## src/rtl/average_sliding.sv

```systemverilog
// Boxcar moving-average filter over the last 2^window_log2 unsigned samples.
// A running sum is kept: each trigger edge adds the new sample and removes the
// sample that falls out of the window. The output is the sum shifted down.
module average_sliding #(
  parameter int unsigned bitwidth_sample           = 12,
  parameter int unsigned window_log2               = 3,
  parameter int unsigned initial_accumulator_value = 0
) (
  input  logic                       trigger,
  input  logic                       reset,
  input  logic [bitwidth_sample-1:0] sample_value,
  output logic [bitwidth_sample-1:0] averaged_value
);

  localparam int unsigned n     = 1 << window_log2;
  localparam int unsigned acc_w = bitwidth_sample + window_log2;

  // Preload value per entry; the parameter's low bits are dropped so that the
  // sum always equals the sum of the buffer entries.
  localparam logic [acc_w-1:0]           init_acc_full = acc_w'(initial_accumulator_value);
  localparam logic [bitwidth_sample-1:0] preload       = init_acc_full[acc_w-1:window_log2];
  localparam logic [acc_w-1:0]           preload_acc   = {preload, {window_log2{1'b0}}};

  logic [bitwidth_sample-1:0] buf_q [n];
  logic [window_log2-1:0]     ptr_q, ptr_d;
  logic [acc_w-1:0]           acc_q, acc_d;
  logic [bitwidth_sample-1:0] old_sample;

  // Next-state: swap the oldest sample for the newest in the running sum.
  // old_sample is always a component of acc_q, so the difference never underflows.
  always_comb begin
    old_sample = buf_q[ptr_q];
    acc_d      = acc_q + acc_w'(sample_value) - acc_w'(old_sample);
    // Window length is a power of two, so the pointer wraps naturally.
    ptr_d      = ptr_q + 1'b1;
  end

  // State: sample history, write pointer and running sum.
  always_ff @(posedge trigger or negedge reset) begin
    if (!reset) begin
      for (int i = 0; i < n; i++) begin
        buf_q[i] <= preload;
      end
      ptr_q <= '0;
      acc_q <= preload_acc;
    end else begin
      buf_q[ptr_q] <= sample_value;
      ptr_q        <= ptr_d;
      acc_q        <= acc_d;
    end
  end

  // Output: truncating divide by the window length.
  assign averaged_value = acc_q[acc_w-1:window_log2];

endmodule

```

## config.mk

```make
export PLATFORM = ihp-sg13g2
export DESIGN_NAME = average_sliding
export DESIGN_NICKNAME = d
export VERILOG_FILES = /design/src/rtl/average_sliding.sv
export SDC_FILE = /design/constraint.sdc
export NUM_CORES = 1
export LEC_CHECK = 0
export ABC_AREA = 0
export BUFFER_PORTS_ARGS = -buffer_cell sg13g2_buf_2
export CORE_MARGIN = 20
export CORE_UTILIZATION = 40
export DETAILED_ROUTE_END_ITERATION = 8
export PLACE_DENSITY = 0.62
export SKIP_CTS_REPAIR_TIMING = 1
export SKIP_LAST_GASP = 1
export SLEW_MARGIN = 20
export SYNTH_ARGS = -nofsm -noshare
export SYNTH_HDL_FRONTEND = slang
export SYNTH_SLANG_ARGS = --single-unit
```

## constraint.sdc

```tcl
create_clock -name trigger -period 2.9 [get_ports trigger]
set_clock_uncertainty 0.2 [all_clocks]
set_input_delay 0.435 -clock trigger [delete_from_list [all_inputs] [get_ports trigger]]
set_output_delay 0.435 -clock trigger [all_outputs]
set_load 0.005 [all_outputs]
```

* After elaboration in Yosys (flattened, before gate mapping)
Cells that the tools add are included.
** Storage, ports and cells
- Register bits after elaboration :: 114
- Input bits :: 14
- Output and inout bits :: 12
- Word-level logic and storage cells :: 23
** Operators by class
- Add/sub/neg operators :: 3
- $lt $le $gt $ge :: 2
- Mux-type cells :: 6
- Bitwise gates (word level) :: 1
- Reductions and logical operators :: 1
** Operators with widths (number)
- $bwmux W96 :: 1
- $bmux W12 S3 :: 1
- $demux W12 S3 :: 1
- $mux W12 :: 3
- $add A15 B12 Y15 :: 1
- $sub A15 B12 Y15 :: 1
- $ge A4 B4 Y1 const B :: 1
- $lt A4 B1 Y1 const B :: 1
- $not A3 Y4 :: 1
- $add A3 B1 Y3 const B :: 1
- $logic_and A1 B1 Y1 :: 1

* Logic depth before layout (Yosys ltp)
Gate-level depths: netlist of run 1.
- Depth in word-level cells :: 6
- Mapped depth :: 17
- Depth with buffers taken out :: 13

* Least setup slack after synthesis of run 1
OpenSTA, ideal clock, no wires.
- Path kind :: register -> register
- From :: reg ptr_q[1]
- To :: reg acc_q[13]
- Setup time :: 123 ps
- Data arrival time :: 2279 ps
- Data required time :: 2577 ps
- Slack :: 298 ps
- Stages on the path, launching flop included :: 16
- Buffers on the path :: 2
- Clock period less this slack :: 2602 ps
- Cells stage by stage :: dfrbpq_1 -> buf_8 -> buf_16 -> mux2_1 -> a221oi_1 -> a21o_2 -> and2_2 -> xnor2_1 -> o21ai_1 -> nor4_2 -> a21oi_1 -> nor4_2 -> o21ai_1 -> a221oi_1 -> mux2_1 -> xnor2_1
** On the way
- Cells in the longest elaborated chain, start to end :: 5
** RTL lines
- start: declaration :: line 25 : logic [window_log2-1:0] ptr_q, ptr_d;
- start signal: assignment :: line 48 : ptr_q <= ptr_d;
- $not A3 Y4 (implied by the code) :: line 32 : old_sample = buf_q[ptr_q];
- $bmux W12 S3 :: line 32
- $mux W12 (implied by the code) (2 in series) :: line 32
- $sub A15 B12 Y15 :: line 33 : acc_d = acc_q + acc_w'(sample_value) - acc_w'(old_sample);
- named net acc_d[13] :: line 26 : logic [acc_w-1:0] acc_q, acc_d;
- end signal: assignment :: line 45 : acc_q <= preload_acc;
- end: declaration :: line 26
The timed path passes the listed nets, and every way through them passes these cells. The select of a mux whose other input is x is not followed.

* Worst setup path in the final report of run 1
- From :: reg ptr_q[1]
- To :: reg acc_q[14]
The elaborated chain is that of the path after synthesis.

==> flow_metrics.env, run 1 <==
export IMPL_synth_area_top_cells="dfrbpq_1 (48%), mux2_1 (17%), xnor2_1 (4.1%), buf_1 (3.2%), o21ai_1 (3.1%)"
export IMPL_instances_no_fill=738
export IMPL_initial_core_util=0.410
export IMPL_crit_type="reg -> reg"
export IMPL_grt_first_pass_wirelength_mm=35.4
export IMPL_cp_arrival_ns=2.85
export IMPL_wire_per_inst_um=30.9
export IMPL_min_path_type="reg -> reg"
export IMPL_vias_per_cell=6.60
export IMPL_relSlewSlack=0.809
export IMPL_tap_cells=0
export IMPL_rows=44
export IMPL_p_comb_frac=0.200
export IMPL_post_dp_hpwl_mm=16.4
export IMPL_synthFlopType="dfrbpq_1"
export IMPL_switching_share=0.232
export IMPL_port_buffers=25
export IMPL_hold_viol=0
export IMPL_cts_made_buffers=49
export IMPL_critPathRequiredTime_ns=2.95
export IMPL_critPathCaptureType="flip-flop"
export IMPL_grt_pass1_vias=5104
export IMPL_core_area_mm2=0.0282
export IMPL_start_kind="flip-flop"
export IMPL_n_antenna_cell=0
export IMPL_cts_sinks=114
export IMPL_drc=0
export IMPL_min_to="buf_q[52]"
export IMPL_fmax_mhz=357
export IMPL_internal_power_mw=4.54
export IMPL_status="complete, but fails checks"
export IMPL_syn_avg_cell_area_um2=18.8
export IMPL_synth_most_common_cell="dfrbpq_1"
export IMPL_nets=740
export IMPL_violations="max-fanout violations"
export IMPL_rr_worst_depth=16
export IMPL_min_path_cells=2
export IMPL_htree_levels=5
export IMPL_synth_top_area_frac=0.483
export IMPL_synthToLayoutAreaGrowth_pct=17.6
export IMPL_globalplace_congestion=0.496
export IMPL_pwr_share_clk=0.389
export IMPL_cts_buffer_depth=3
export IMPL_min_period_ns=2.80
export IMPL_hold_start="buf_q[52]"
export IMPL_switchingPower_mw=1.37
export IMPL_synth_area_mm2=0.0116
export IMPL_yosysSeqAreaShare=0.483
export IMPL_yosysWarnings=1
export IMPL_antenna_found_initial=0
export IMPL_syn_num_nets=628
export IMPL_drv_fanout=1
export IMPL_r2r_slack_ns=0.1
export IMPL_ir_worst_vdd_uv=4300
export IMPL_clockRootBuffer="buf_8"
export IMPL_post_place_cells=660
export IMPL_ys_top_cells_by_count="dfrbpq_1 (114), mux2_1 (107), buf_1 (51)"
export IMPL_cap_violations=0
export IMPL_yosysTopAreaCell="dfrbpq_1"
export IMPL_synth_cell_types=38
export IMPL_drtPass1Iterations=5
export IMPL_ys_ff_latch=114
export IMPL_power_per_cell_area_mw_per_mm2=435
export IMPL_clk_pin_slew_ns=0.02
export IMPL_dieWidth_um=210
export IMPL_regToRegEndpoint="acc_q[14]"
export IMPL_grt_max_degree=17
export IMPL_insertion_delay_ns=0.37
export IMPL_drive_gt1_frac=0.146
export IMPL_grt_use_total=0.0702
export IMPL_netlist_instances=614
export IMPL_setup_viol=0
export IMPL_io_pins=26
export IMPL_p_leak_nw=1010
export IMPL_post_route_period_util=0.966
export IMPL_vias=4868
export IMPL_postRouteAntennaNets=0
export IMPL_fin_util=0.482
export IMPL_drv_slew=0
export IMPL_overflow=0
export IMPL_die_area_mm2=0.0441
export IMPL_cts_tree="done"
export IMPL_seqPwrFrac=0.411
export IMPL_floorplan_die_height_um=210
export IMPL_rr_startpoint="ptr_q[1]"
export IMPL_crit_fanout=7
export IMPL_drt_total_wl_mm=22.8
export IMPL_drt_iter0_drc=257
export IMPL_max_slew_worst_pin_slew_ns=0.478
export IMPL_finalSetupTns_ns=0
## worst max path at each step
| stage | from | to | slack (ns) | depth (start not counted) |
|---|---|---|---|---|
| after floorplan | ptr_q[1] | acc_q[13] | 0.30 | 15 |
| after global placement | ptr_q[2] | acc_q[13] | 0.04 | 14 |
| after detailed placement | ptr_q[2] | acc_q[14] | -0.09 | 14 |
| after CTS | ptr_q[1] | acc_q[14] | -0.12 | 14 |
| after global routing | ptr_q[1] | acc_q[14] | -0.01 | 16 |
| final | ptr_q[1] | acc_q[14] | 0.1 | 16 |
## cells in the final DEF (no fill, tap or decap), types with 4 or more instances in the layout
cell type / count
a21o_1: 6
a21oi_1: 24
a21oi_2: 4
a221oi_1: 11
a22oi_1: 19
and2_1: 17
buf_1: 82
buf_16: 16
buf_2: 36
buf_4: 4
buf_8: 34
dfrbpq_1: 111
inv_1: 37
mux2_1: 107
mux4_1: 8
nand2_1: 40
nand3_1: 6
nor2_1: 36
nor2b_1: 11
nor3_1: 6
o21ai_1: 40
or2_1: 8
xnor2_1: 33
xor2_1: 12
## layout make-up
class,instances,area (um^2)
Multi-Input combinational cell,414,5290
Sequential cell,114,5590
Timing Repair Buffer,123,1000
Clock buffer,49,1500
Fill cell,1612,14600
Inverter,24,132
Clock inverter,14,76.2
## kinds of logic after synthesis
group,synth area share
and+or+nand+nor,0.111
DFF,0.483
AOI/OAI and AO/OA,0.0938
buffers and inverters,0.0617
muxes,0.194
xor gates and xnor gates,0.0565
## stage by stage
step                worst slack [ns]  instance area (um^2)  hold slack (ns)  power, mW
floorplan                      0.298                 11600           0.0581       3.25
global placement              0.0359                 11900           0.0715       3.52
finish                        0.0994                 13600           0.0817       5.91
detailed placement           -0.0872                 11900           0.0754       3.56
CTS                           -0.119                 13400           0.0693       5.87
global route                 -0.0149                 13600           0.0766       6.16
## critical path, stage by stage (launching register included)
cell and delay (ns):
dfrbpq_2 0.21, buf_8 0.09, mux2_1 0.16, a221oi_1 0.22, a21o_2 0.13, and2_2 0.11, xnor2_1 0.11, o21ai_1 0.13
nor4_2 0.25, a21oi_2 0.11, nor4_2 0.25, buf_2 0.15, o21ai_1 0.07, a221oi_1 0.10, buf_2 0.13, mux2_1 0.17
xnor2_1 0.09
## sequential cells by signal (all words and copies together), names as in the netlist
register	cells
ptr_q	3
buf_q	96
acc_q	15
## metal layers
metal / share of wire / vias up / wire length, um / track usage
Metal1: - / 2455 / - / -
Metal2: 0.51 / 2267 / 11600 / 0.172
Metal3: 0.45 / 144 / 10200 / 0.114
Metal4: 0.044 / 2 / 999 / 0.00100
Metal5: 0.00079 / - / 18 / 0
## power groups by stage
stage | logic, mW | clock network (mW) | registers, mW
final | 1.18 | 2.30 | 2.43
after global routing | 1.31 | 2.40 | 2.45
after CTS | 1.12 | 2.32 | 2.43
after detailed placement | 1.11 | 0 | 2.44
after global placement | 1.08 | 0 | 2.44
after floorplan | 0.851 | 0 | 2.40
Power figures use the tool's default switching activity.
==> run 2, diff against run 1 <==
--- a/config.mk
+++ b/config.mk
@@ -8,9 +8,9 @@
 export ABC_AREA = 0
 export BUFFER_PORTS_ARGS = -buffer_cell sg13g2_buf_2
 export CORE_MARGIN = 20
-export CORE_UTILIZATION = 40
+export CORE_UTILIZATION = 45
 export DETAILED_ROUTE_END_ITERATION = 8
-export PLACE_DENSITY = 0.62
+export PLACE_DENSITY = 0.68
 export SKIP_CTS_REPAIR_TIMING = 1
 export SKIP_LAST_GASP = 1
 export SLEW_MARGIN = 20
==> run 2 against run 1 <==
The run still ends with max-fanout violations unresolved; register-to-register slack gained 0.04 ns; sequential cell count is the same; cell count shrank 1.8%; die area down 9.0%; critical path type unchanged; highest routed layer is now Metal4.
==> flow_metrics.env, run 2 (synthesis results as in run 1) <==
export IMPL_critPathTopFamily="simple AND/OR/NAND/NOR gates"
export IMPL_dieWidth_um=200
export IMPL_crit_type="reg -> reg"
export IMPL_final_cell_mix="dfrbpq_1 (112), mux2_1 (107), buf_1 (72)"
export IMPL_grt_max_degree=17
export IMPL_switchingPower_mw=1.33
export IMPL_drv_slew=0
export IMPL_drc=0
export IMPL_post_route_period_util=0.951
export IMPL_critPathCaptureType="flip-flop"
export IMPL_internal_power_mw=4.52
export IMPL_cp_slowest_cell="dfrbpq_2"
export IMPL_drt_total_wl_mm=21.5
export IMPL_cap_violations=0
export IMPL_min_period_ns=2.76
export IMPL_max_slew_worst_pin_slew_ns=0.460
export IMPL_cts_sinks=114
export IMPL_rows=41
export IMPL_grt_first_pass_wirelength_mm=33.9
export IMPL_cts_made_buffers=49
export IMPL_path_buf_inv=3
export IMPL_synthToLayoutAreaGrowth_pct=16.3
export IMPL_final_common_cell="dfrbpq_1"
export IMPL_htree_levels=5
export IMPL_cts_tree="done"
export IMPL_power_per_cell_area_mw_per_mm2=435
export IMPL_hold_viol=0
export IMPL_insertion_delay_ns=0.37
export IMPL_globalplace_congestion=0.483
export IMPL_setup_viol=0
export IMPL_p_leak_nw=814
export IMPL_largest_register="buf_q"
export IMPL_drt_iter0_drc=219
export IMPL_switching_share=0.228
export IMPL_wire_per_inst_um=29.7
export IMPL_cp_num_cells=16
export IMPL_reg_largest_list="buf_q: 96 flops, acc_q: 15 flops, ptr_q: 3 flops"
export IMPL_initial_core_util=0.467
export IMPL_dp_slack_ns=-0.0113
export IMPL_crit_fanout=8
export IMPL_drtPass1Iterations=4
export IMPL_ir_worst_vdd_uv=4900
export IMPL_nets=727
export IMPL_pwr_share_clk=0.391
export IMPL_vias_per_cell=6.58
export IMPL_p_comb_frac=0.194
export IMPL_drive_gt1_frac=0.138
export IMPL_crit_chain="buf_2 > mux2_1 > and2_1 > a221oi_1 > buf_2 > nand2_1 > a21oi_2 > nor4_1 > nor4_2 > a21oi_1 > nor4_2 > o21ai_1 > a221oi_1 > buf_1 > mux2_1 > xnor2_1"
export IMPL_overflow=0
export IMPL_n_antenna_cell=0
export IMPL_min_path_cells=1
export IMPL_finalSetupTns_ns=0
export IMPL_seqPwrFrac=0.415
export IMPL_post_place_cells=655
export IMPL_grt_pass1_vias=5003
export IMPL_cts_buffer_depth=3
export IMPL_clockRootBuffer="buf_8"
export IMPL_vias=4772
export IMPL_rr_worst_depth=16
export IMPL_die_area_mm2=0.0401
export IMPL_cp_arrival_ns=2.81
export IMPL_relSlewSlack=0.817
export IMPL_status="complete, but fails checks"
export IMPL_fmax_mhz=362
export IMPL_layout_setup_ws_ns=0.141
export IMPL_fin_util=0.543
export IMPL_critPathRequiredTime_ns=2.95
export IMPL_antenna_found_initial=0
export IMPL_clk_pin_slew_ns=0.02
export IMPL_largest_reg_flops=96
export IMPL_start_kind="flip-flop"
export IMPL_drv_fanout=1
export IMPL_postRouteAntennaNets=0
export IMPL_floorplan_die_height_um=200
export IMPL_io_pins=26
export IMPL_min_path_type="reg -> reg"
export IMPL_port_buffers=25
export IMPL_instances_no_fill=725
export IMPL_core_area_mm2=0.0248
export IMPL_tap_cells=0
export IMPL_cp_slowest_stage_delay_ns=0.25
export IMPL_violations="max-fanout violations"
export IMPL_post_dp_hpwl_mm=15.6
export IMPL_grt_use_total=0.0736
-- run 2: final timing paths --
| check | from | endpoint | slack, ns |
|---|---|---|---|
| hold / removal | acc_q[14] | acc_q[14] | 0.08 |
| setup reg to reg | ptr_q[1] | acc_q[14] | 0.14 |
| min in group asynchronous | reset | buf_q[45] | 0.09 |
| hold reg to reg | acc_q[14] | acc_q[14] | 0.08 |
| setup / recovery | ptr_q[1] | acc_q[14] | 0.14 |
| max in group asynchronous | reset | acc_q[2] | 1.59 |
-- run 2: routing by layer --
layer | track usage | routed length (um) | up-vias
Metal5 | 0 | 0 | -
Metal4 | 0.000111 | 1170 | 0
Metal3 | 0.118 | 9490 | 142
Metal2 | 0.183 | 10800 | 2198
Metal1 | - | - | 2432
-- run 2: through the flow --
stage | hold slack [ns] | area (um^2) | power [mW]
after floorplan | 0.0581 | 11600 | 3.25
after global placement | 0.0742 | 11800 | 3.51
after detailed placement | 0.0731 | 11800 | 3.55
after CTS | 0.0801 | 13400 | 5.85
after global routing | 0.0721 | 13500 | 6.09
final | 0.0761 | 13500 | 5.85
-- run 2: layout make-up --
class	instances	area (um^2)
clock inverter	14	76.2
fill	1292	11300
clock buffer	49	1500
sequential	114	5590
timing repair buffer	110	878
inverter	24	134
multi-input combinational	414	5270
-- run 2: power by group through the flow --
stage | logic, mW | registers (mW) | clock network (mW)
final | 1.13 | 2.43 | 2.29
after floorplan | 0.851 | 2.40 | 0
after global placement | 1.08 | 2.44 | 0
after CTS | 1.12 | 2.43 | 2.29
after detailed placement | 1.10 | 2.44 | 0
after global routing | 1.26 | 2.45 | 2.38
